Note: the PDK is modified. The flow below ran on ASAP7 with modified .lib files, in which the cells' delays, pin capacitances and power were randomly rescaled. The results are therefore not those of the original ASAP7. The other PDK files (.lef, .gds, wire RC) are unchanged.

--- config.mk ---
export PLATFORM = asap7
export DESIGN_NAME = reg_writeback_queue
export DESIGN_NICKNAME = d
export VERILOG_FILES = /design/src/rtl/reg_writeback_queue.sv
export SDC_FILE = /design/constraint.sdc
export NUM_CORES = 1
export LEC_CHECK = 0
export ABC_AREA = 1
export BUFFER_PORTS_ARGS = -buffer_cell BUFx3_ASAP7_75t_R
export CAP_MARGIN = 20
export CORE_MARGIN = 1
export CORE_UTILIZATION = 35
export CORNER = TC
export DETAILED_ROUTE_END_ITERATION = 10
export GPL_TIMING_DRIVEN = 0
export SLEW_MARGIN = 20
export SYNTH_ARGS = -nofsm -noshare
export SYNTH_HDL_FRONTEND = slang
export SYNTH_SLANG_ARGS = --single-unit
export TC_NLDM_LIB_FILES = /design/modified/asap7sc7p5t_AO_RVT_TT_nldm_211120.lib /design/modified/asap7sc7p5t_INVBUF_RVT_TT_nldm_220122.lib /design/modified/asap7sc7p5t_OA_RVT_TT_nldm_211120.lib /design/modified/asap7sc7p5t_SIMPLE_RVT_TT_nldm_211120.lib /design/modified/asap7sc7p5t_SEQ_RVT_TT_nldm_220123.lib
--- constraint.sdc ---
# times in ps, capacitances in fF
create_clock -name clk -period 1096 [get_ports clk]
set_clock_uncertainty 5 [all_clocks]
set_input_delay 0 -clock clk [delete_from_list [all_inputs] [get_ports clk]]
set_output_delay 0 -clock clk [all_outputs]
set_load 3 [all_outputs]
--- src/rtl/reg_writeback_queue.sv ---
// reg_writeback_queue
//   Writer side of the scalar register file write port. Results from the
//   execute and memory producers are accepted over valid/ready handshakes,
//   buffered in order in a small FIFO, and retired at most one per cycle
//   into a registered write port. Also reports whether a register named by
//   either decoder read select still has a write queued or on the port.
//
//   Handshake: a transfer happens on a rising edge where valid && ready.
//   The producer holds valid/reg/data stable until that edge. Ready depends
//   only on registered state (plus exValid for the memory side, since
//   execute has fixed priority).
//
// Ports
//   clk, reset            rising-edge clock, async active-high reset
//   exValid/exReady       execute handshake, exReg/exData payload
//   memValid/memReady     memory handshake, memReg/memData payload
//   wbStall               hold retirement this cycle
//   regWrEn/regToWrite/dataIn  registered register-file write port
//   rSel1/rSel2 -> busy1/busy2 pending-write status for the read selects
//   occupancy             current number of queued entries
module reg_writeback_queue #(
   parameter int regSize     = 128,
   parameter int regQuantity = 16,
   parameter int selBits     = 4,
   parameter int depth       = 4
) (
   input  logic                         clk,
   input  logic                         reset,
   input  logic                         exValid,
   output logic                         exReady,
   input  logic [selBits-1:0]           exReg,
   input  logic [regSize-1:0]           exData,
   input  logic                         memValid,
   output logic                         memReady,
   input  logic [selBits-1:0]           memReg,
   input  logic [regSize-1:0]           memData,
   input  logic                         wbStall,
   output logic                         regWrEn,
   output logic [selBits-1:0]           regToWrite,
   output logic [regSize-1:0]           dataIn,
   input  logic [selBits-1:0]           rSel1,
   input  logic [selBits-1:0]           rSel2,
   output logic                         busy1,
   output logic                         busy2,
   output logic [$clog2(depth):0]       occupancy
);

   localparam int ptr_bits = $clog2(depth);
   localparam logic [ptr_bits:0] full_count = (ptr_bits + 1)'(depth);

   logic [selBits-1:0]  reg_mem  [depth];
   logic [regSize-1:0]  data_mem [depth];
   logic [ptr_bits-1:0] rd_ptr;
   logic [ptr_bits-1:0] wr_ptr;
   logic [ptr_bits:0]   count;

   logic                push;
   logic                pop;
   logic [selBits-1:0]  push_reg;
   logic [regSize-1:0]  push_data;

   assign exReady  = (count < full_count);
   assign memReady = (count < full_count) && !exValid;

   assign push      = (exValid && exReady) || (memValid && memReady);
   assign push_reg  = exValid ? exReg  : memReg;
   assign push_data = exValid ? exData : memData;

   // Pop decision uses the count before this edge's push, so an entry
   // pushed into an empty queue is never popped on the same edge.
   assign pop = (count != '0) && !wbStall;

   assign occupancy = count;

   // Storage needs no reset: only entries inside [rd_ptr, rd_ptr+count)
   // are ever observed.
   always_ff @(posedge clk) begin
      if (push) begin
         reg_mem[wr_ptr]  <= push_reg;
         data_mem[wr_ptr] <= push_data;
      end
   end

   always_ff @(posedge clk or posedge reset) begin
      if (reset) begin
         rd_ptr     <= '0;
         wr_ptr     <= '0;
         count      <= '0;
         regWrEn    <= 1'b0;
         regToWrite <= '0;
         dataIn     <= '0;
      end else begin
         if (push) begin
            wr_ptr <= wr_ptr + 1'b1;
         end
         if (pop) begin
            rd_ptr     <= rd_ptr + 1'b1;
            regWrEn    <= 1'b1;
            regToWrite <= reg_mem[rd_ptr];
            dataIn     <= data_mem[rd_ptr];
         end else begin
            regWrEn <= 1'b0;
         end
         if (push && !pop) begin
            count <= count + 1'b1;
         end else if (!push && pop) begin
            count <= count - 1'b1;
         end
      end
   end

   // A register is busy if any live FIFO entry targets it, or if it is
   // being written on the port this cycle.
   logic [ptr_bits-1:0] scan_idx;

   always_comb begin
      busy1    = regWrEn && (regToWrite == rSel1);
      busy2    = regWrEn && (regToWrite == rSel2);
      scan_idx = '0;
      for (int i = 0; i < depth; i++) begin
         scan_idx = rd_ptr + ptr_bits'(i);
         if ((ptr_bits + 1)'(i) < count) begin
            if (reg_mem[scan_idx] == rSel1) busy1 = 1'b1;
            if (reg_mem[scan_idx] == rSel2) busy2 = 1'b1;
         end
      end
   end

endmodule
--- asap7_excerpts/config.mk ---
# Excerpt of asap7/config.mk
# The design's config.mk overrides what is set with ?=.
export DONT_USE_CELLS          = *x1p*_ASAP7* *xp*_ASAP7*
export DONT_USE_CELLS          += SDF* ICG*
export PLACE_DENSITY ?= 0.60
export MIN_ROUTING_LAYER       ?= M2
export MIN_CLK_ROUTING_LAYER   ?= M4
export MAX_ROUTING_LAYER       ?= M7
--- asap7_excerpts/tech.lef ---
# Excerpt of asap7/lef/asap7_tech_1x_201209.lef
LAYER M1
  TYPE ROUTING ;
  DIRECTION VERTICAL ;
  PITCH 0.036 ;
  WIDTH 0.018 ;
END M1
LAYER M2
  TYPE ROUTING ;
  DIRECTION HORIZONTAL ;
  WIDTH 0.018 ;
  PITCH 0.045 0.036 ;
END M2
LAYER M3
  TYPE ROUTING ;
  DIRECTION VERTICAL ;
  PITCH 0.036 ;
  WIDTH 0.018 ;
END M3
LAYER M4
  TYPE ROUTING ;
  DIRECTION HORIZONTAL ;
  PITCH 0.048 ;
  WIDTH 0.024 ;
END M4
LAYER M5
  TYPE ROUTING ;
  DIRECTION VERTICAL ;
  PITCH 0.048 ;
  WIDTH 0.024 ;
END M5
LAYER M6
  TYPE ROUTING ;
  DIRECTION HORIZONTAL ;
  PITCH 0.064 ;
  WIDTH 0.032 ;
END M6
LAYER M7
  TYPE ROUTING ;
  DIRECTION VERTICAL ;
  PITCH 0.064 ;
  WIDTH 0.032 ;
  TYPE ROUTING ;
  DIRECTION VERTICAL ;
END M7
# Excerpt of asap7/lef/asap7sc7p5t_28_R_1x_220121a.lef
SITE asap7sc7p5t
  CLASS CORE ;
  SIZE 0.054 BY 0.270 ;
END asap7sc7p5t
--- asap7_excerpts/setRC.tcl ---
# Excerpt of asap7/setRC.tcl
# Resistance in kohm and capacitance in fF, per um of wire. Final timing uses extracted values instead.
set_layer_rc -layer M2 -resistance 4.62311E-02 -capacitance 1.84542E-01
set_layer_rc -layer M3 -resistance 3.63251E-02 -capacitance 1.53955E-01
set_layer_rc -layer M4 -resistance 2.03083E-02 -capacitance 1.89434E-01
set_layer_rc -layer M5 -resistance 1.93005E-02 -capacitance 1.71593E-01
set_layer_rc -layer M6 -resistance 1.18619E-02 -capacitance 1.76146E-01
set_layer_rc -layer M7 -resistance 1.25311E-02 -capacitance 1.47030E-01
set_wire_rc -signal -resistance 3.23151E-02 -capacitance 1.73323E-01
set_wire_rc -clock -resistance 5.13971E-02 -capacitance 1.44549E-01
--- asap7_excerpts/modified/cells.lib ---
/* modified .lib (not the original values) */
/* Excerpt of the modified library that the flow read. Cells: for some kinds of gate, the type with
   the most total area after synthesis of the first run. It also covers part of the worst setup path
   after synthesis of the first run. Delay tables are given for some arcs of that path, cut to the
   rows and columns near its slews and loads. Of an arc's conditions, only those that set its delay
   on the path are kept. Further tables are examples, with their first few index points only. All
   files have the units and conditions of the first. Other cells, attributes and tables are omitted.
   */
/* /design/modified/asap7sc7p5t_AO_RVT_TT_nldm_211120.lib (modified) */
library (asap7sc7p5t_AO_RVT_TT_nldm_211120) {
  delay_model : table_lookup;
  capacitive_load_unit (1,ff);
  leakage_power_unit : "1pW";
  time_unit : "1ps";
  voltage_unit : "1V";
  nom_voltage : 0.7;
  lu_table_template (delay_template_7x7_x1) {
    variable_1 : input_net_transition;
    variable_2 : total_output_net_capacitance;
  }
  power_lut_template (power_template_7x7_x1) {
    variable_1 : input_transition_time;
    variable_2 : total_output_net_capacitance;
  }
  cell (AO21x1_ASAP7_75t_R) {
    area : 0.08748;
    leakage_power () {
      value : 146.813;
    }
    pin (Y) {
      direction : output;
      function : "(A1 * A2) + (B)";
      max_capacitance : 46.08;
      timing () {
        related_pin : "A1";
        timing_sense : positive_unate;
        timing_type : combinational;
        cell_fall (delay_template_7x7_x1) {
          index_1 ("20, 40");
          index_2 ("0.72, 1.44, 2.88");
          values ( \
            "28.3357, 31.8504, 37.9658", \
            "34.7067, 38.3411, 44.5396" \
          );
        }
      }
      internal_power () {
        related_pin : "B";
        when : "(!A1 * !A2)";
        rise_power (power_template_7x7_x1) {
          index_1 ("5, 10, 20");
          index_2 ("0.72, 1.44, 2.88");
          values ( \
            "0.125329, 0.130356, 0.134472", \
            "0.120171, 0.124914, 0.129181", \
            "0.115117, 0.119114, 0.124498" \
          );
        }
      }
    }
    pin (A1) {
      direction : input;
      capacitance : 0.578266;
      rise_capacitance : 0.578266;
      fall_capacitance : 0.569378;
    }
    pin (A2) {
      direction : input;
      capacitance : 0.592821;
      rise_capacitance : 0.592821;
      fall_capacitance : 0.592394;
    }
    pin (B) {
      direction : input;
      capacitance : 0.593566;
      rise_capacitance : 0.58709;
      fall_capacitance : 0.593566;
    }
  }
}
/* /design/modified/asap7sc7p5t_INVBUF_RVT_TT_nldm_220122.lib (modified) */
library (asap7sc7p5t_INVBUF_RVT_TT_nldm_211120) {
  lu_table_template (delay_template_7x7_x1) {
    variable_1 : input_net_transition;
    variable_2 : total_output_net_capacitance;
  }
  cell (BUFx2_ASAP7_75t_R) {
    area : 0.0729;
    leakage_power () {
      value : 130.969;
    }
    pin (Y) {
      direction : output;
      function : "A";
      max_capacitance : 92.16;
    }
    pin (A) {
      direction : input;
      capacitance : 0.635792;
      rise_capacitance : 0.635792;
      fall_capacitance : 0.635734;
    }
  }
  cell (BUFx3_ASAP7_75t_R) {
    area : 0.08748;
    pin (Y) {
      direction : output;
      function : "A";
      max_capacitance : 92.16;
      timing () {
        related_pin : "A";
        timing_sense : positive_unate;
        timing_type : combinational;
        cell_fall (delay_template_7x7_x1) {
          index_1 ("5, 10");
          index_2 ("2.88, 5.76, 11.52");
          values ( \
            "18.4894, 22.1729, 28.6899", \
            "20.1551, 23.8371, 30.3763" \
          );
        }
      }
    }
    pin (A) {
      direction : input;
      capacitance : 0.749212;
      rise_capacitance : 0.749212;
      fall_capacitance : 0.749184;
    }
  }
  cell (INVx1_ASAP7_75t_R) {
    area : 0.04374;
    leakage_power () {
      value : 60.3674;
    }
    pin (Y) {
      direction : output;
      function : "!A";
      max_capacitance : 46.08;
      timing () {
        related_pin : "A";
        timing_sense : negative_unate;
        timing_type : combinational;
        cell_rise (delay_template_7x7_x1) {
          index_1 ("5, 10");
          index_2 ("0.72, 1.44");
          values ( \
            "5.24943, 7.47935", \
            "6.61151, 8.82808" \
          );
        }
      }
    }
    pin (A) {
      direction : input;
      capacitance : 0.812106;
      rise_capacitance : 0.812106;
      fall_capacitance : 0.811738;
    }
  }
}
/* /design/modified/asap7sc7p5t_OA_RVT_TT_nldm_211120.lib (modified) */
library (asap7sc7p5t_OA_RVT_TT_nldm_211120) {
  lu_table_template (delay_template_7x7_x1) {
    variable_1 : input_net_transition;
    variable_2 : total_output_net_capacitance;
  }
  power_lut_template (power_template_7x7_x1) {
    variable_1 : input_transition_time;
    variable_2 : total_output_net_capacitance;
  }
  cell (OA21x2_ASAP7_75t_R) {
    area : 0.10206;
    leakage_power () {
      value : 128.032;
    }
    pin (Y) {
      direction : output;
      function : "(A1 * B) + (A2 * B)";
      max_capacitance : 92.16;
      internal_power () {
        related_pin : "B";
        when : "(!A1 * A2)";
        rise_power (power_template_7x7_x1) {
          index_1 ("5, 10, 20");
          index_2 ("1.44, 2.88");
          values ( \
            "0.212824, 0.223108", \
            "0.208287, 0.218261", \
            "0.203159, 0.207777" \
          );
        }
      }
    }
    pin (A1) {
      direction : input;
      capacitance : 0.615699;
      rise_capacitance : 0.607331;
      fall_capacitance : 0.615699;
    }
    pin (A2) {
      direction : input;
      capacitance : 0.649229;
      rise_capacitance : 0.648156;
      fall_capacitance : 0.649229;
    }
    pin (B) {
      direction : input;
      capacitance : 0.635646;
      rise_capacitance : 0.635646;
      fall_capacitance : 0.627273;
    }
  }
  cell (OA22x2_ASAP7_75t_R) {
    area : 0.1458;
    pin (Y) {
      direction : output;
      function : "(A1 * B1) + (A1 * B2) + (A2 * B1) + (A2 * B2)";
      max_capacitance : 92.16;
      timing () {
        related_pin : "A2";
        timing_sense : positive_unate;
        timing_type : combinational;
        when : "(!A1 * B1 * !B2)";
        cell_rise (delay_template_7x7_x1) {
          index_1 ("20, 40");
          index_2 ("1.44, 2.88, 5.76");
          values ( \
            "22.8107, 25.9838, 31.5091", \
            "27.6575, 30.8811, 36.4678" \
          );
        }
      }
    }
    pin (A1) {
      direction : input;
      capacitance : 0.607431;
      rise_capacitance : 0.60004;
      fall_capacitance : 0.607431;
    }
    pin (A2) {
      direction : input;
      capacitance : 0.650308;
      rise_capacitance : 0.650308;
      fall_capacitance : 0.649657;
    }
    pin (B1) {
      direction : input;
      capacitance : 0.555169;
      rise_capacitance : 0.55508;
      fall_capacitance : 0.555169;
    }
    pin (B2) {
      direction : input;
      capacitance : 0.615671;
      rise_capacitance : 0.615671;
      fall_capacitance : 0.608126;
    }
  }
}
/* /design/modified/asap7sc7p5t_SIMPLE_RVT_TT_nldm_211120.lib (modified) */
library (asap7sc7p5t_SIMPLE_RVT_TT_nldm_211120) {
  lu_table_template (delay_template_7x7_x1) {
    variable_1 : input_net_transition;
    variable_2 : total_output_net_capacitance;
  }
  cell (AND2x2_ASAP7_75t_R) {
    area : 0.08748;
    leakage_power () {
      value : 103.352;
    }
    pin (Y) {
      direction : output;
      function : "(A * B)";
      max_capacitance : 92.16;
      timing () {
        related_pin : "A";
        timing_sense : positive_unate;
        timing_type : combinational;
        cell_rise (delay_template_7x7_x1) {
          index_1 ("5, 10, 20");
          index_2 ("1.44, 2.88, 5.76");
          values ( \
            "13.3427, 15.8031, 20.0777", \
            "14.1744, 16.6274, 20.9185", \
            "15.7595, 18.2083, 22.4885" \
          );
        }
      }
    }
    pin (A) {
      direction : input;
      capacitance : 0.720156;
      rise_capacitance : 0.720156;
      fall_capacitance : 0.700453;
    }
    pin (B) {
      direction : input;
      capacitance : 0.78422;
      rise_capacitance : 0.783777;
      fall_capacitance : 0.78422;
    }
  }
  cell (NAND2x1_ASAP7_75t_R) {
    area : 0.08748;
    leakage_power () {
      value : 58.3907;
    }
    pin (Y) {
      direction : output;
      function : "(!A) + (!B)";
      max_capacitance : 46.08;
      timing () {
        related_pin : "A";
        timing_sense : negative_unate;
        timing_type : combinational;
        cell_rise (delay_template_7x7_x1) {
          index_1 ("5, 10, 20");
          index_2 ("0.72, 1.44, 2.88");
          values ( \
            "8.30168, 10.673, 15.2982", \
            "9.674, 12.1232, 16.733", \
            "12.6006, 15.0036, 19.6705" \
          );
        }
      }
    }
    pin (A) {
      direction : input;
      capacitance : 1.16842;
      rise_capacitance : 1.16842;
      fall_capacitance : 1.12569;
    }
    pin (B) {
      direction : input;
      capacitance : 1.16859;
      rise_capacitance : 1.16683;
      fall_capacitance : 1.16859;
    }
  }
  cell (NOR2x1_ASAP7_75t_R) {
    area : 0.08748;
    leakage_power () {
      value : 86.9866;
    }
    pin (Y) {
      direction : output;
      function : "(!A * !B)";
      max_capacitance : 46.08;
      timing () {
        related_pin : "A";
        timing_sense : negative_unate;
        timing_type : combinational;
        cell_rise (delay_template_7x7_x1) {
          index_1 ("5, 10, 20");
          index_2 ("0.72, 1.44, 2.88");
          values ( \
            "7.97669, 10.388, 15.1384", \
            "9.26898, 11.6994, 16.4744", \
            "11.3208, 14.0251, 18.8258" \
          );
        }
      }
    }
    pin (A) {
      direction : input;
      capacitance : 0.981333;
      rise_capacitance : 0.944468;
      fall_capacitance : 0.981333;
    }
    pin (B) {
      direction : input;
      capacitance : 0.996836;
      rise_capacitance : 0.996836;
      fall_capacitance : 0.994416;
    }
  }
  cell (OR4x1_ASAP7_75t_R) {
    area : 0.10206;
    leakage_power () {
      value : 90.6034;
    }
    pin (Y) {
      direction : output;
      function : "(A) + (B) + (C) + (D)";
      max_capacitance : 46.08;
      timing () {
        related_pin : "A";
        timing_sense : positive_unate;
        timing_type : combinational;
        cell_rise (delay_template_7x7_x1) {
          index_1 ("5, 10");
          index_2 ("0.72, 1.44");
          values ( \
            "15.6559, 19.2122", \
            "17.622, 21.1614" \
          );
        }
      }
    }
    pin (A) {
      direction : input;
      capacitance : 0.637907;
      rise_capacitance : 0.637907;
      fall_capacitance : 0.633973;
    }
    pin (B) {
      direction : input;
      capacitance : 0.590485;
      rise_capacitance : 0.578949;
      fall_capacitance : 0.590485;
    }
    pin (C) {
      direction : input;
      capacitance : 0.586121;
      rise_capacitance : 0.574621;
      fall_capacitance : 0.586121;
    }
    pin (D) {
      direction : input;
      capacitance : 0.606938;
      rise_capacitance : 0.593627;
      fall_capacitance : 0.606938;
    }
  }
  cell (TIEHIx1_ASAP7_75t_R) {
    area : 0.04374;
    leakage_power () {
      value : 0.57871;
    }
    pin (H) {
      direction : output;
      function : "1";
    }
  }
  cell (XOR2x2_ASAP7_75t_R) {
    area : 0.16038;
    leakage_power () {
      value : 301.512;
    }
    pin (Y) {
      direction : output;
      function : "(A * !B) + (!A * B)";
      max_capacitance : 92.16;
      timing () {
        related_pin : "A";
        timing_sense : positive_unate;
        timing_type : combinational;
        when : "!B";
        cell_rise (delay_template_7x7_x1) {
          index_1 ("5, 10, 20");
          index_2 ("1.44, 2.88, 5.76");
          values ( \
            "23.5173, 27.5057, 34.3412", \
            "24.7488, 28.7345, 35.5699", \
            "27.0324, 30.9995, 37.811" \
          );
        }
      }
    }
    pin (A) {
      direction : input;
      capacitance : 0.893212;
      rise_capacitance : 0.813973;
      fall_capacitance : 0.893212;
    }
    pin (B) {
      direction : input;
      capacitance : 0.94287;
      rise_capacitance : 0.94287;
      fall_capacitance : 0.935407;
    }
  }
}
/* /design/modified/asap7sc7p5t_SEQ_RVT_TT_nldm_220123.lib (modified) */
library (asap7sc7p5t_SEQ_RVT_TT_nldm_220123) {
  lu_table_template (delay_template_7x7) {
    variable_1 : input_net_transition;
    variable_2 : total_output_net_capacitance;
  }
  power_lut_template (passive_power_template_7x1) {
    variable_1 : input_transition_time;
  }
  cell (DFFASRHQNx1_ASAP7_75t_R) {
    area : 0.37908;
    pin (QN) {
      direction : output;
      function : "IQN";
      max_capacitance : 46.08;
      timing () {
        related_pin : "CLK";
        timing_sense : non_unate;
        timing_type : rising_edge;
        cell_fall (delay_template_7x7) {
          index_1 ("5, 10");
          index_2 ("0.72, 1.44, 2.88");
          values ( \
            "38.1909, 42.4371, 49.0678", \
            "39.4403, 43.6963, 50.3301" \
          );
        }
      }
    }
    pin (CLK) {
      direction : input;
      capacitance : 0.685091;
      rise_capacitance : 0.685091;
      fall_capacitance : 0.682422;
    }
    pin (D) {
      direction : input;
      capacitance : 0.831285;
      rise_capacitance : 0.831285;
      fall_capacitance : 0.826957;
    }
    pin (RESETN) {
      direction : input;
      capacitance : 1.09489;
      rise_capacitance : 1.09489;
      fall_capacitance : 1.09124;
    }
    pin (SETN) {
      direction : input;
      capacitance : 1.59759;
      rise_capacitance : 1.59432;
      fall_capacitance : 1.59759;
    }
    ff (IQN,IQNN) {
      clear : "!SETN";
      clocked_on : "CLK";
      next_state : "!D";
      preset : "!RESETN";
    }
  }
  cell (DFFHQNx1_ASAP7_75t_R) {
    area : 0.2916;
    leakage_power () {
      value : 227.44;
    }
    pin (QN) {
      direction : output;
      function : "IQN";
      max_capacitance : 46.08;
    }
    pin (CLK) {
      direction : input;
      capacitance : 0.702609;
      rise_capacitance : 0.702211;
      fall_capacitance : 0.702609;
      internal_power () {
        when : "(!D * !QN)";
        fall_power (passive_power_template_7x1) {
          index_1 ("5, 10, 20");
          values ( \
            "0.751726, 0.747231, 0.739503" \
          );
        }
      }
    }
    pin (D) {
      direction : input;
      capacitance : 0.827057;
      rise_capacitance : 0.827057;
      fall_capacitance : 0.822445;
    }
    ff (IQN,IQNN) {
      clocked_on : "CLK";
      next_state : "!D";
    }
  }
}
The following results are with the modified .lib, not the original.
======== Word-level counts from Yosys, hierarchy flattened ========
Memory sizes are Yosys's and may differ from the RTL's. A register that Yosys moved wholly into a read port is not among the register bits.
Cells that the tools add are included.
Widths: inputs -> output; s select.
word-level totals
  flip-flop bits (word level) ............. 12
  RAM bits ................................ 528
  input port bits ......................... 277
  output and inout port bits .............. 140
  memories kept ........................... 2
operators by class
  $add $sub $neg .......................... 6
  magnitude comparators ................... 5
  equality and inequality tests ........... 10
  muxes and demuxes ....................... 23
  reduce and logical (&&, ||, !) cells .... 15
memories
  memory    words  width  rd ports  clocked after memory_dff  write ports  line  text
  data_mem  4      128    1         1                         1            52    logic [regSize-1:0] data_mem [depth];
  reg_mem   4      4      4         0                         1            51    logic [selBits-1:0] reg_mem [depth];
operator list
  cell                 number
  $mux 128             1
  $eq 4x4->1           10
  $mux 1               19
  $logic_and 1x1->1    8
  $lt 1x3->1 const A   2
  $lt 2x3->1 const A   2
  $mux 3               2
  $add 2x1->2 const B  2
  $add 2x2->2 const B  2
  $logic_not 1->1      4
  $mux 4               1
  $add 3x1->3 const B  1
  $lt 3x3->1 const B   1
  $reduce_bool 3->1    1
  $sub 3x1->3 const B  1
  $reduce_bool 2->1    1
  $logic_or 1x1->1     1

======== Depth between registers and ports, before layout ========
Gate-level depths: netlist of the first run.
  depth in word-level cells ............... 10
  mapped depth ............................ 13
  mapped depth without buffers ............ 11

======== Worst setup path after synthesis of the first run ========
No wires, ideal clock.
  path type ............................... reg-to-reg
  start point ............................. register rd_ptr[0]
  end point ............................... register dataIn[112] (read register of data_mem)
  setup time .............................. 13.7 ps
  data arrival time ....................... 220.9 ps
  required time ........................... 1077.3 ps
  path slack .............................. 856.4 ps
  stages on the path, launching flop included .. 8
  cells stage by stage .................... DFFASRHQNx1 -> BUFx12f -> BUFx12f -> BUFx3 -> BUFx2 -> AO21x1 -> AOI21x1 -> OA22x2
RTL lines
  element                 line  text
  start, declared         53    logic [ptr_bits-1:0] rd_ptr;
  start signal, assigned  97    rd_ptr <= rd_ptr + 1'b1;
  end, declared           40    output logic [regSize-1:0] dataIn,

======== Worst setup path in the final report of the first run ========
  start point ............................. register rd_ptr[0]
  end point ............................... output port busy2
on the way
  word-level cells in the longest chain between the ends .. 10
  elaborated cells between the ends (all ways) .. 16
ends and longest elaborated chain
  element        line  text
  $mem_v2 4x4 *  -
  $eq 4x4->1     124   if (reg_mem[scan_idx] == rSel2) busy2 = 1'b1;
  $mux 1         124
  $mux 1         122   if ((ptr_bits + 1)'(i) < count) begin
  $mux 1         124
  $mux 1         122
  $mux 1         124
  $mux 1         122
  $mux 1         124
  $mux 1 *       122
  end, declared  44    output logic busy2,
Every way passes the cells marked *; elsewhere a longest branch is shown, timed or not.

======== The excerpt's cells in the synthesized netlist of the first run ========
instances and area
  library cell      number  total area (µm²)
  DFFHQNx1          528     153.965
  AO21x1            657     57.474
  DFFASRHQNx1       140     53.071
  OA21x2            403     41.130
  NAND2x1           429     37.529
  AND2x2            292     25.544
  OA22x2            128     18.662
  NOR2x1            197     17.234
  INVx1             286     12.510
  BUFx2             163     11.883
  BUFx3             76      6.648
  XOR2x2            15      2.406
  OR4x1             2       0.204
  TIEHIx1           1       0.044
  other types (20)  253     30.531
  total             3570    468.834

======== Worst setup path after synthesis of the first run, arc by arc ========
No wires, ideal clock.
launch
  path type ............................... reg-to-reg
  clock arrival at the launching flip-flop .. 0.0 ps
arcs
  library cell  timing arc  edges       input slew (ps)  fanout  load capacitance (fF)  cell delay (ps)
  DFFASRHQNx1   CLK->QN     rise->fall  0.0              1       2.79                   47.4
  BUFx12f       A->Y        fall->fall  27.4             10      16.07                  27.2
  BUFx12f       A->Y        fall->fall  15.2             10      7.92                   20.4
  BUFx3         A->Y        fall->fall  9.8              10      7.74                   26.0
  BUFx2         A->Y        fall->fall  21.3             10      5.69                   31.7
  AO21x1        A1->Y       fall->fall  23.1             1       1.18                   31.6
  AOI21x1       B->Y        fall->rise  15.1             1       0.65                   15.1
  OA22x2        A2->Y       rise->rise  20.3             1       0.83                   21.6
end of the path
  data arrival time ....................... 220.9 ps
  required time ........................... 1077.3 ps
  path slack .............................. 856.4 ps

The following results are with the modified .lib, not the original.
==> run summary, run 1 <==
The post-detailed-placement cell area came out at 523 um2. The max-slew violation count was 0. Counting instances, the worst hold path has a depth of 6. The violation count after the first detailed-route iteration came out at 588. The H-tree depth reported by CTS is 2. The count of pins on the block boundary came out at 417. The vertical extent of the die is 38.6 um.

Setup repair after global routing left no endpoint under its margin. The count of final hold-check violations came out at 0. Before CTS, the worst setup slack after placement is 785 ps. In this run the register-to-register setup slack is 751 ps.

The most numerous cell type found on the critical path is NOR2x1_ASAP7_75t_R. The overall via count from detail_route is 39,200. In this run the remaining antenna-violating nets after routing total 0.

The half-perimeter wire length after detailed placement is 10.6 mm. The number of max-cap violations came out at 0. The number of endpoints failing setup at the final stage came out at 0.

Row generation in the floorplan step produced 135 rows. The per-instance average area after synthesis is 0.131 um2. The post-CTS setup buffer count came out at 0.

The number of global-route vias before repair is 35,300. The post-layout net count is 5,423. The clock sink total is 668. The ratio of total power to cell area came out at 9460 mW/mm2. The adder and majority gate portion of the synthesized area is 0%. The maximum achievable frequency is 2.65 GHz.

The largest fanout on the critical path is 10. In this run the critical register-to-register path is captured at data_mem[2][88]. TritonCTS built the clock tree. The worst min-delay path class is in -> reg. The worst setup path is launched from a register. The clock network latency to the later pin of the worst-skew pair came out at 103 ps. The die area came out at 0.00149 mm2. The number of cell instances on the worst register-to-register path is 8. The flow ran to the end, and the final reports show no timing, DRC or antenna violations. After synthesis the cells add up to 469 um2. The total instance count after detailed placement is 4,463. Counting the buffers created by CTS gives 38. The cell leakage power came out at 480 nW. The worst path needs 378 ps of the cycle, external delays included. For this run, design rule violations remaining after detail routing come to 0. The most heavily used metal layer in global routing is M2. The xor and xnor area share after synthesis came out at 0.759%. The most common cell after layout, fill and taps aside is BUFx2_ASAP7_75t_R. The maximum number of pins on one net before global-route repair came out at 36.

The sum of negative setup slack came out at 0 ps. The cell sitting at the root of the clock tree is a BUFx8_ASAP7_75t_R. The standard cell core area came out at 0.00133 mm2. The transition time at the pin with the least slew margin came out at 155 ps. The number of diodes added for antenna fixing is 0.

The type of the worst setup path is reg -> out. The worst max-slew margin expressed relative to the limit is 51.5%. The data arrival time at the worst-slack endpoint came out at 373 ps. The global routing M3 resource utilization came out at 24.9%. After detailed routing, the average wire length per cell comes to 2.77 um. After synthesis, the largest family of logic cells by area is compound AO/OA/AOI/OAI gates.

The simple-gate share of the synthesized area is 17.9%. The final worst-path cycle share came out at 34.5%. The average via count per standard cell is 7.11. The wire length reported by the detailed router is 15.3 mm. The largest individual stage delay along the critical path comes from the cell DFFASRHQNx1_ASAP7_75t_R. The worst IR drop on VDD is 0.00276 V. In the layout the commonest cells are BUFx2_ASAP7_75t_R, AO21x1_ASAP7_75t_R, DFFHQNx1_ASAP7_75t_R, BUFx3_ASAP7_75t_R, NAND2x1_ASAP7_75t_R. The horizontal die dimension came out at 38.6 um. The setup slack of the critical path after layout came out at 718 ps.

The count of unique library cells instantiated by Yosys is 34. The initial standard-cell utilization of the core is 35.2%. The worst-case clock buffer depth came out at 3.

The cell area after layout is 611 um2. The fraction of layout instances using a drive strength above 1 is 50.1%. The clock-pin transition on the worst setup and hold timing paths came out at 21 ps. After synthesis, flip-flops and latches occupy 44.2% of the total area. The routability congestion estimate came out at 0.586. The worst hold path begins at memData[88]. The register bit total from synthesis came out at 668. Buffers placed on the I/O ports in this run total 412.

For this run, the detailed router's first-pass iteration total came to 4. The finished layout holds 5,513 standard cells, fillers aside. The most critical setup path has its startpoint at rd_ptr[0]. The synthesis-to-layout area growth came out at 30.4%. The global route total overflow is 0. STA classifies the critical path endpoint as an output port. The aggregate global-route resource usage is 11.9%.

For this run, the slowest stage of the critical path takes 53 ps. The first-pass GRT wire length came out at 21.5 mm. The M4 routing resource usage after global routing came out at 3.11%. In this run the critical register-to-register path is launched from occupancy[2]. For this run, the number of Yosys warnings is 1. Counting every instance in the synthesized netlist gives 3,570.

The terminating pin of the worst hold path is data_mem[1][88]. The required time at the endpoint of the critical path is 1091 ps. The critical path goes through BUFx12f -> XNOR2x1 -> BUFx6f -> NOR2x1 -> NOR2x1 -> OA21x2 -> NAND2x1 -> OAI21x1 -> NOR2x1 -> NAND2x1 -> BUFx3.

The area fraction in compound gates after synthesis came out at 29.5%. The routing usage on M2 came out at 27.9%.
==> cell usage after synthesis (all sizes together) <==
| master | instances | area (um2) |
|---|---|---|
| OAI21 | 46 | 5.37 |
| NAND3 | 1 | 0.160 |
| OR4 | 2 | 0.204 |
| TIEHI | 1 | 0.0437 |
| AO32 | 1 | 0.117 |
| XOR2 | 16 | 2.58 |
| OR3 | 1 | 0.0875 |
| OR2 | 1 | 0.0875 |
| AOI22 | 1 | 0.146 |
| OA22 | 128 | 18.7 |
| INV | 292 | 12.9 |
| BUF | 269 | 23.2 |
| DFFASRHQN | 140 | 53.1 |
| OA21 | 403 | 41.1 |
| AOI21 | 132 | 15.4 |
| NOR2 | 200 | 17.7 |
| AND2 | 294 | 25.8 |
| AO21 | 657 | 57.5 |
| DFFHQN | 528 | 154 |
| XNOR2 | 6 | 0.977 |
| AND3 | 20 | 1.98 |
| NAND2 | 431 | 37.8 |
==> routing by layer <==
metal	part of all wire (%)	wire, um
M5	2.5	380
M7	0	0
M2	39	5890
M3	49	7450
M4	10	1540
M6	0	0
==> critical path, delay by kind of cell, from the launching register on <==
| kind | cells | cell delay, ps |
|---|---|---|
| AND/OR/NAND/NOR | 5 | 58 |
| buffers and inverters | 3 | 78 |
| AO/OA/AOI/OAI | 2 | 32 |
| flip-flops | 1 | 53 |
| XOR/XNOR | 1 | 39 |
==> worst max-delay path by stage <==
stage                             endpoint  slack [ps]  depth (start not counted)
after CTS                            busy2         711                         12
final                                busy2         718                         11
after floorplan                  dataIn[0]         655                          1
after detailed placement  data_mem[0][107]         785                          7
after global routing                 busy2         701                         12
after global placement          dataIn[98]         443                          2
==> logic make-up after synthesis <==
family,after synthesis
buffers and inverters,561
xor gates and xnor gates,22
other,1
and+or+nand+nor,950
DFF,668
AOI/OAI and AO/OA,1368
==> report_power, final <==
group | internal (mW) | switching [mW] | total, mW | leakage (nW)
Clock | 0.423 | 0.350 | 0.772 | 25.4
Sequential | 1.80 | 0.242 | 2.04 | 145
Combinational | 1.62 | 1.35 | 2.97 | 310
==> through the flow <==
stage | hold WS, ps | utilization [%] | power (mW)
floorplan | 35.5 | - | 4.32
global placement | 45.0 | 39.1 | 4.82
detailed placement | 13.1 | 39.2 | 4.83
CTS | -43.5 | 45.5 | 5.76
global route | -0.160 | 45.9 | 5.92
finish | 5.87 | 45.9 | 5.78
==> layout make-up <==
type,instances,area [um2]
buffer,269,23.2
clock buffer,59,16.1
clock inverter,10,1.12
fill,6827,721
inverter,292,12.9
multi-input combinational,2340,226
sequential,668,207
tap,338,9.86
tie,140,6.12
timing repair buffer,1397,109
==> state kept, by name (all words and copies together) (netlist names) <==
signal      cells
dataIn        128
data_mem      512
occupancy       3
rd_ptr          2
regToWrite      4
regWrEn         1
reg_mem        16
wr_ptr          2
==> timing repair <==
action                                 4_1_cts  5_1_grt
endpoints found under the hold margin      680       62
gates resized for setup                      0        0
hold buffers                               907       74
Note: power is estimated with default switching activity, not from simulation.
==> inputs of run 2 (changes only) <==
clock period = 360 ps   (was 1096 ps; I/O delays follow)
The following results are with the modified .lib, not the original.
==> run summary, run 2 (synthesis gave the netlist of run 1 again) <==
The post-route worst hold slack was 3.41 ps (-2.46 ps). The global route total overflow is 0 (unchanged). The initial standard-cell utilization of the core came out at 35.2% (unchanged). The total clock buffers created by CTS came out at 38 (unchanged). The post-layout net count is 5,420 (-0.055%). The sum of negative setup slack was -41.9 ps (-41.9 ps). The synthesis-to-layout area growth came out at 30.1%. The standard cell core area is 0.00133 mm2 (unchanged). The count of final hold-check violations is 0 (unchanged).

The worst-case clock buffer depth came to 3 (unchanged). The number of inserted filler cells in the final layout is 6,759 (-1.0%). The count of unresolved DRC violations after routing is 0 (unchanged).

The number of max-cap violations came out at 0 (unchanged). The violation count after the first detailed-route iteration is 672 (+14%). The number of endpoints failing setup at the final stage came to 2 (+2). The largest fanout on the critical path is 10 (unchanged). The clock sink total is 668 (unchanged). The vertical extent of the die is 38.6 um (unchanged). The number of diodes added for antenna fixing is 0 (unchanged).

The remaining number of nets flagged by the antenna check after routing came out at 0 (unchanged). The worst IR drop on VDD came to 0.00864 V (+210%). The aggregate global-route resource usage came out at 11.9% (-0.015 points). On the critical path the largest part of the delay comes from simple AND/OR/NAND/NOR gates. The overall via count from detail_route came to 39,300 (+0.19%). The first-pass GRT wire length was 21.5 mm (about the same). The number of global-route vias before repair is 35,200 (-0.14%). The slowest stage of the critical path is the DFFASRHQNx1_ASAP7_75t_R cell. The number of rows in the core area came out at 135 (unchanged). The ratio of total power to cell area is 28,700 mW/mm2 (+200%). The count of input and output buffers is 412 (unchanged). The maximum achievable frequency is 2.62 GHz. Setup repair after global routing could not meet its margin everywhere. The net switching power came out at 5.91 mW (+200%). The CTS root buffer is BUFx8_ASAP7_75t_R. The setup slack of the critical path after layout is -21.9 ps (-740 ps). The critical path is of the reg -> out type. The routability congestion estimate was 0.584 (-0.27%). The clock network latency to the later pin of the worst-skew pair is 104 ps (about the same).

The required time at the endpoint of the critical path is 355 ps (-736 ps). The register name with the most flops is data_mem. The wire length reported by the detailed router came out at 15.2 mm (-0.42%). The count of pins on the block boundary came out at 417 (unchanged). The library cell used most frequently in the layout, excluding fill and tap cells, is BUFx2_ASAP7_75t_R.

The largest registers in the layout are data_mem: 512 flops, dataIn: 128 flops, reg_mem: 16 flops. The share of power burned in combinational logic is 51.7% (+0.3 points). The final worst-path cycle share came out at 106%. The data arrival time at the worst-slack endpoint came out at 377 ps (+4 ps). The fraction of layout instances using a drive strength above 1 came to 50.1% (about the same). The critical path buffer and inverter count is 3 (unchanged).

The clock-pin transition on the worst setup and hold timing paths came out at 22 ps (about the same). The maximum cell stage delay along the critical path came out at 48 ps (-5 ps). The clock network fraction of design power is 12.8% (-0.6 points). The max-slew violation count is 0 (unchanged). The run finished, with violations left. The overall power came out at 17.5 mW (+200%).

Walking the worst path, the cells encountered are BUFx12 -> BUFx12f -> AND2x2 -> OAI21x1 -> NAND2x1 -> XOR2x2 -> AND2x2 -> AND3x1 -> NOR2x1 -> NAND2x1 -> BUFx3. After layout, the minimum clock period comes to 382 ps. The detail-routed net length per standard cell is 2.76 um (-0.36%). TritonCTS built the clock tree. The average via count per standard cell is 7.13 (+0.24%).

The H-tree depth reported by CTS came to 2 (unchanged). The horizontal die dimension is 38.6 um (unchanged). The cell leakage power is 478 nW (-0.52%).

The cell-internal power is 11.6 mW (+200%). The fraction of power spent switching nets is 33.7% (+0.11 points). The maximum number of pins on one net before global-route repair came to 46 (+28%). The worst max-slew margin expressed relative to the limit is 51.4% (-0.090 points). The half-perimeter wire length after detailed placement is 10.6 mm (-0.31%).

The number of search-and-repair iterations in the first detailed-routing pass is 4 (unchanged). The part of the power in registers came out at 35.5% (+0.2 points). The worst min-delay path class is in -> reg. The flip-flop count of the largest register after layout is 512 (unchanged). In the layout the commonest cells are BUFx2_ASAP7_75t_R, AO21x1_ASAP7_75t_R, DFFHQNx1_ASAP7_75t_R, BUFx3_ASAP7_75t_R, NAND2x1_ASAP7_75t_R. The transition time at the pin with the least slew margin is 155 ps (+0.288 ps). The launching element type of the critical path is a register.

STA classifies the critical path endpoint as an output port. The die area is 0.00149 mm2 (unchanged). The final reports fail on negative setup slack. The minimum setup slack after placement is 59.5 ps (-726 ps).
-- run 2: cell types whose count changed in the layout (fill, tap and decap cells not counted), sizes merged --
cell,before,now
CKINVDC,1,2
INV,301,300
BUF,1725,1722
-- run 2: metrics by stage --
stage,utilization [%],area (um2),cells
finish,45.8,610,5510
global route,45.8,610,5510
CTS,45.4,605,5441
detailed placement,39.2,522,4462
global placement,39.1,521,4459
floorplan,-,475,3709
-- run 2: area by class of cell --
| type | instances | area (um2) | share of cell area (%) |
|---|---|---|---|
| multi-input cells | 2340 | 226 | 37.0 |
| well taps | 338 | 9.86 | 1.62 |
| flip-flops and latches | 668 | 207 | 33.9 |
| inverters | 292 | 13.0 | 2.13 |
| clock inverters | 10 | 1.27 | 0.208 |
| repair buffers | 1394 | 109 | 17.8 |
| plain buffers | 269 | 23.1 | 3.79 |
| tie cells | 140 | 6.12 | 1.00 |
| clock buffers | 59 | 15.1 | 2.47 |
-- run 2: worst reg2reg max path: stages (launching register included) --
cell                     delay [ps]
DFFASRHQNx1_ASAP7_75t_R          63
OA21x2_ASAP7_75t_R               28
BUFx2_ASAP7_75t_R                31
AND3x4_ASAP7_75t_R               24
INVx2_ASAP7_75t_R                26
BUFx3_ASAP7_75t_R                46
BUFx2_ASAP7_75t_R                59
OA21x2_ASAP7_75t_R               38
BUFx2_ASAP7_75t_R                17
-- run 2: worst paths after layout --
check,startpoint,end,slack [ps],cells past startpoint
hold reg to reg,data_mem[2][6],data_mem[2][6],45,2
setup reg to reg,occupancy[2],data_mem[2][99],7,8
max in group asynchronous,reset,dataIn[75],109,10
hold / removal,memData[125],data_mem[2][125],3,6
setup / recovery,rd_ptr[0],busy2,-22,11
min in group asynchronous,reset,dataIn[32],14,7
-- run 2: layer usage --
layer | up-vias | wire [um] | track usage (%)
M1 | 14700 | - | -
M2 | 22000 | 5820 | 27.7
M3 | 2279 | 7470 | 25.2
M4 | 317 | 1540 | 3.04
M5 | 8 | 368 | 1.79
M6 | 0 | 9 | 0
M7 | - | 0 | 0
-- run 2: power groups by stage --
stage	clock network (mW)	logic (mW)	registers, mW
2_1_floorplan	0	6.89	6.27
3_3_place_gp	0	8.34	6.33
3_5_place_dp	0	8.38	6.33
4_1_cts	2.25	8.98	6.21
5_1_grt	2.31	9.36	6.26
6_report	2.25	9.05	6.21
-- run 2: repair_timing --
action                                  4_1_cts  5_1_grt
pin swaps                                     1        0
setup buffers                                 2        1
hold endpoints to repair                    627       52
hold buffers                                908       68
gates resized for setup                       1        1
endpoints found under the setup margin        2        2
==> inputs of run 3 (changes only) <==
ABC_CLOCK_PERIOD_IN_PS = 360   (was not set)
SKIP_LAST_GASP = 1   (was not set)
The following results are with the modified .lib, not the original.
==> run summary, run 3 (synthesis gave the netlist of run 1 again) <==
The flow ran to the end, but the final reports show violations. The final reports fail on negative setup slack. The setup slack of the most critical reg-to-reg path is 6 ps (about the same). The clock network latency to the later pin of the worst-skew pair came out at 105 ps (about the same).

The worst max-slew margin expressed relative to the limit was 51.4% (unchanged). The type of the worst setup path is reg -> out. The aggregate global-route resource usage came out at 11.9% (unchanged).

The number of max-cap violations was 0 (unchanged). The worst hold path terminates at data_mem[1][127]. The horizontal die dimension is 38.6 um (unchanged).

The number of diodes added for antenna fixing came to 0 (unchanged). The violation count after the first detailed-route iteration came out at 683 (+1.6%). The net switching power came out at 5.91 mW (about the same).

The worst-case clock buffer depth came out at 3 (unchanged). The count of final hold-check violations is 0 (unchanged). The count of input and output buffers is 412 (unchanged). The first-pass GRT wire length is 21.5 mm (unchanged). The routability congestion estimate came out at 0.584 (unchanged).

The part of the power in registers is 35.5% (about the same). The die area is 0.00149 mm2 (unchanged). The number of cells on the worst hold path is 6 (unchanged). The flip-flop count of the largest register after layout came out at 512 (unchanged). The sum of negative setup slack came out at -40.3 ps (+1.65 ps).

The worst setup path is launched from a register. The setup slack of the critical path after layout came out at -21.0 ps (+0.892 ps). The worst hold path begins at memData[127]. The post-route core utilization is 45.8% (about the same). The startpoint identified for the worst register-to-register timing path is occupancy[2]. The maximum achievable frequency was 2.62 GHz (+0.23%). TritonCTS built the clock tree. The data arrival time at the worst-slack endpoint is 376 ps (about the same).

The total clock buffers created by CTS came out at 38 (unchanged). The clock-pin transition on the worst setup and hold timing paths came out at 25 ps (+3 ps). The synthesis-to-layout area growth is 30.1% (about the same).

The cell area after layout came out at 610 um2 (about the same). The number of endpoints failing setup at the final stage came to 2 (unchanged). The post-layout minimum cycle time is 381 ps (-0.892 ps).

The cell leakage power came out at 477 nW (about the same). The cell sitting at the root of the clock tree is a BUFx8_ASAP7_75t_R. The largest fanout on the critical path came out at 10 (unchanged). The end of the worst register-to-register path is data_mem[2][99].

The transition time at the pin with the least slew margin is 155 ps (unchanged). The post-layout net count is 5,420 (unchanged). The worst setup path is captured at an output port. The number of inserted filler cells in the final layout came out at 6,760 (+0.015%). The H-tree depth reported by CTS is 2 (unchanged).

The global route total overflow came out at 0 (unchanged). The half-perimeter wire length after detailed placement is 10.6 mm (unchanged). The vertical extent of the die came out at 38.6 um (unchanged).

The min-delay analysis places its worst path in the category in -> reg. The final non-filler cell total came out at 5,510 (unchanged). The final worst-path cycle share came out at 106% (-0.25 points). The wire length reported by the detailed router came out at 15.2 mm (about the same).

The worst IR drop on VDD is 0.00864 V (about the same). The top cell types in the final layout, fill and taps aside, are BUFx2_ASAP7_75t_R, AO21x1_ASAP7_75t_R, DFFHQNx1_ASAP7_75t_R, BUFx3_ASAP7_75t_R, NAND2x1_ASAP7_75t_R. The number of cell instances on the worst register-to-register path was 8 (unchanged). The average via count per standard cell came out at 7.15 (+0.26%). The cell-internal power is 11.6 mW (about the same).

Leaving out fill and tap cells, the most frequent cell in the layout is BUFx2_ASAP7_75t_R. The clock sink total was 668 (unchanged). The count of unresolved DRC violations after routing is 0 (unchanged). Counting flops per register, the top entry is data_mem. The maximum number of pins on one net before global-route repair came out at 46 (unchanged). The fraction of power spent switching nets is 33.8% (about the same).

The clock network fraction of design power came to 12.8% (about the same). The total instance count after detailed placement came out at 4,462 (unchanged). The share of power burned in combinational logic is 51.7% (about the same). The count of pins on the block boundary came out at 417 (unchanged). The required time at the endpoint of the critical path was 355 ps (about the same). The overall via count from detail_route is 39,400 (+0.26%). The remaining number of nets flagged by the antenna check after routing is 0 (unchanged). The number of global-route vias before repair was 35,200 (-0.0028%). The fraction of layout instances using a drive strength above 1 is 50.1% (unchanged).

Setup repair after global routing could not meet its margin everywhere. The largest registers in the layout are data_mem: 512 flops, dataIn: 128 flops, reg_mem: 16 flops. The post-detailed-placement cell area was 522 um2 (unchanged). The max-slew violation count came out at 0 (unchanged). The minimum setup slack after placement is 59.5 ps (unchanged).

The detail-routed net length per standard cell came out at 2.76 um (about the same). The number of search-and-repair iterations in the first detailed-routing pass was 4 (unchanged). The initial standard-cell utilization of the core is 35.2% (unchanged).

The standard cell core area was 0.00133 mm2 (unchanged). The ratio of total power to cell area came out at 28,700 mW/mm2 (about the same). The number of rows in the core area is 135 (unchanged).
run 3: worst max-delay path by stage:
stage                       to         start
2_1_floorplan      dataIn[112]     rd_ptr[0]
3_3_place_gp        dataIn[99]         reset
3_5_place_dp   data_mem[2][97]  occupancy[2]
4_1_cts                  busy2     rd_ptr[0]
5_1_grt                  busy2     rd_ptr[0]
6_report                 busy2     rd_ptr[0]
run 3: layer usage:
layer  share of wire [%]  track usage (%)  routed length, um
M7                     0                0                  0
M6                 0.059                0                  9
M5                   2.4             1.79                370
M2                    38             27.7               5840
M4                    10             3.04               1530
M3                    49             25.2               7470
run 3: what timing repair did:
action                                  CTS  global route
hold endpoints to repair                627            52
endpoints found under the setup margin    2             2
resized for setup                         1             0
pin swaps                                 1             0
setup buffers                             2             1
hold buffers                            908            68
run 3: power by group through the flow:
| stage | clock network (mW) | registers, mW | logic, mW |
|---|---|---|---|
| floorplan | 0 | 6.27 | 6.89 |
| global placement | 0 | 6.33 | 8.34 |
| detailed placement | 0 | 6.33 | 8.38 |
| CTS | 2.25 | 6.21 | 8.98 |
| global route | 2.31 | 6.26 | 9.36 |
| finish | 2.25 | 6.21 | 9.05 |
run 3: worst max-delay path, cell delays in order (launching register included):
cell and delay [ps]:
DFFASRHQNx1_ASAP7_75t_R 48, BUFx12_ASAP7_75t_R 33, BUFx12f_ASAP7_75t_R 25, AND2x2_ASAP7_75t_R 18, OAI21x1_ASAP7_75t_R 17, NAND2x1_ASAP7_75t_R 14
XOR2x2_ASAP7_75t_R 37, AND2x2_ASAP7_75t_R 14, AND3x1_ASAP7_75t_R 18, NOR2x1_ASAP7_75t_R 12, NAND2x1_ASAP7_75t_R 9, BUFx3_ASAP7_75t_R 20
run 3: area by class of cell:
type / count / area [um2] / area share (%)
tap: 338 / 9.86 / 1.62
timing repair buffer: 1394 / 109 / 17.8
tie: 140 / 6.12 / 1.00
clock inverter: 10 / 1.27 / 0.208
multi-input combinational: 2340 / 226 / 37.0
clock buffer: 59 / 15.1 / 2.47
buffer: 269 / 23.1 / 3.79
inverter: 292 / 13.0 / 2.12
sequential: 668 / 207 / 33.9
run 3: through the flow:
| step | power, mW | hold slack (ps) |
|---|---|---|
| final | 17.5 | 2.65 |
| after global routing | 17.9 | 0.128 |
| after CTS | 17.4 | -42.4 |
| after detailed placement | 14.7 | 9.57 |
| after global placement | 14.7 | 44.9 |
| after floorplan | 13.2 | 35.5 |
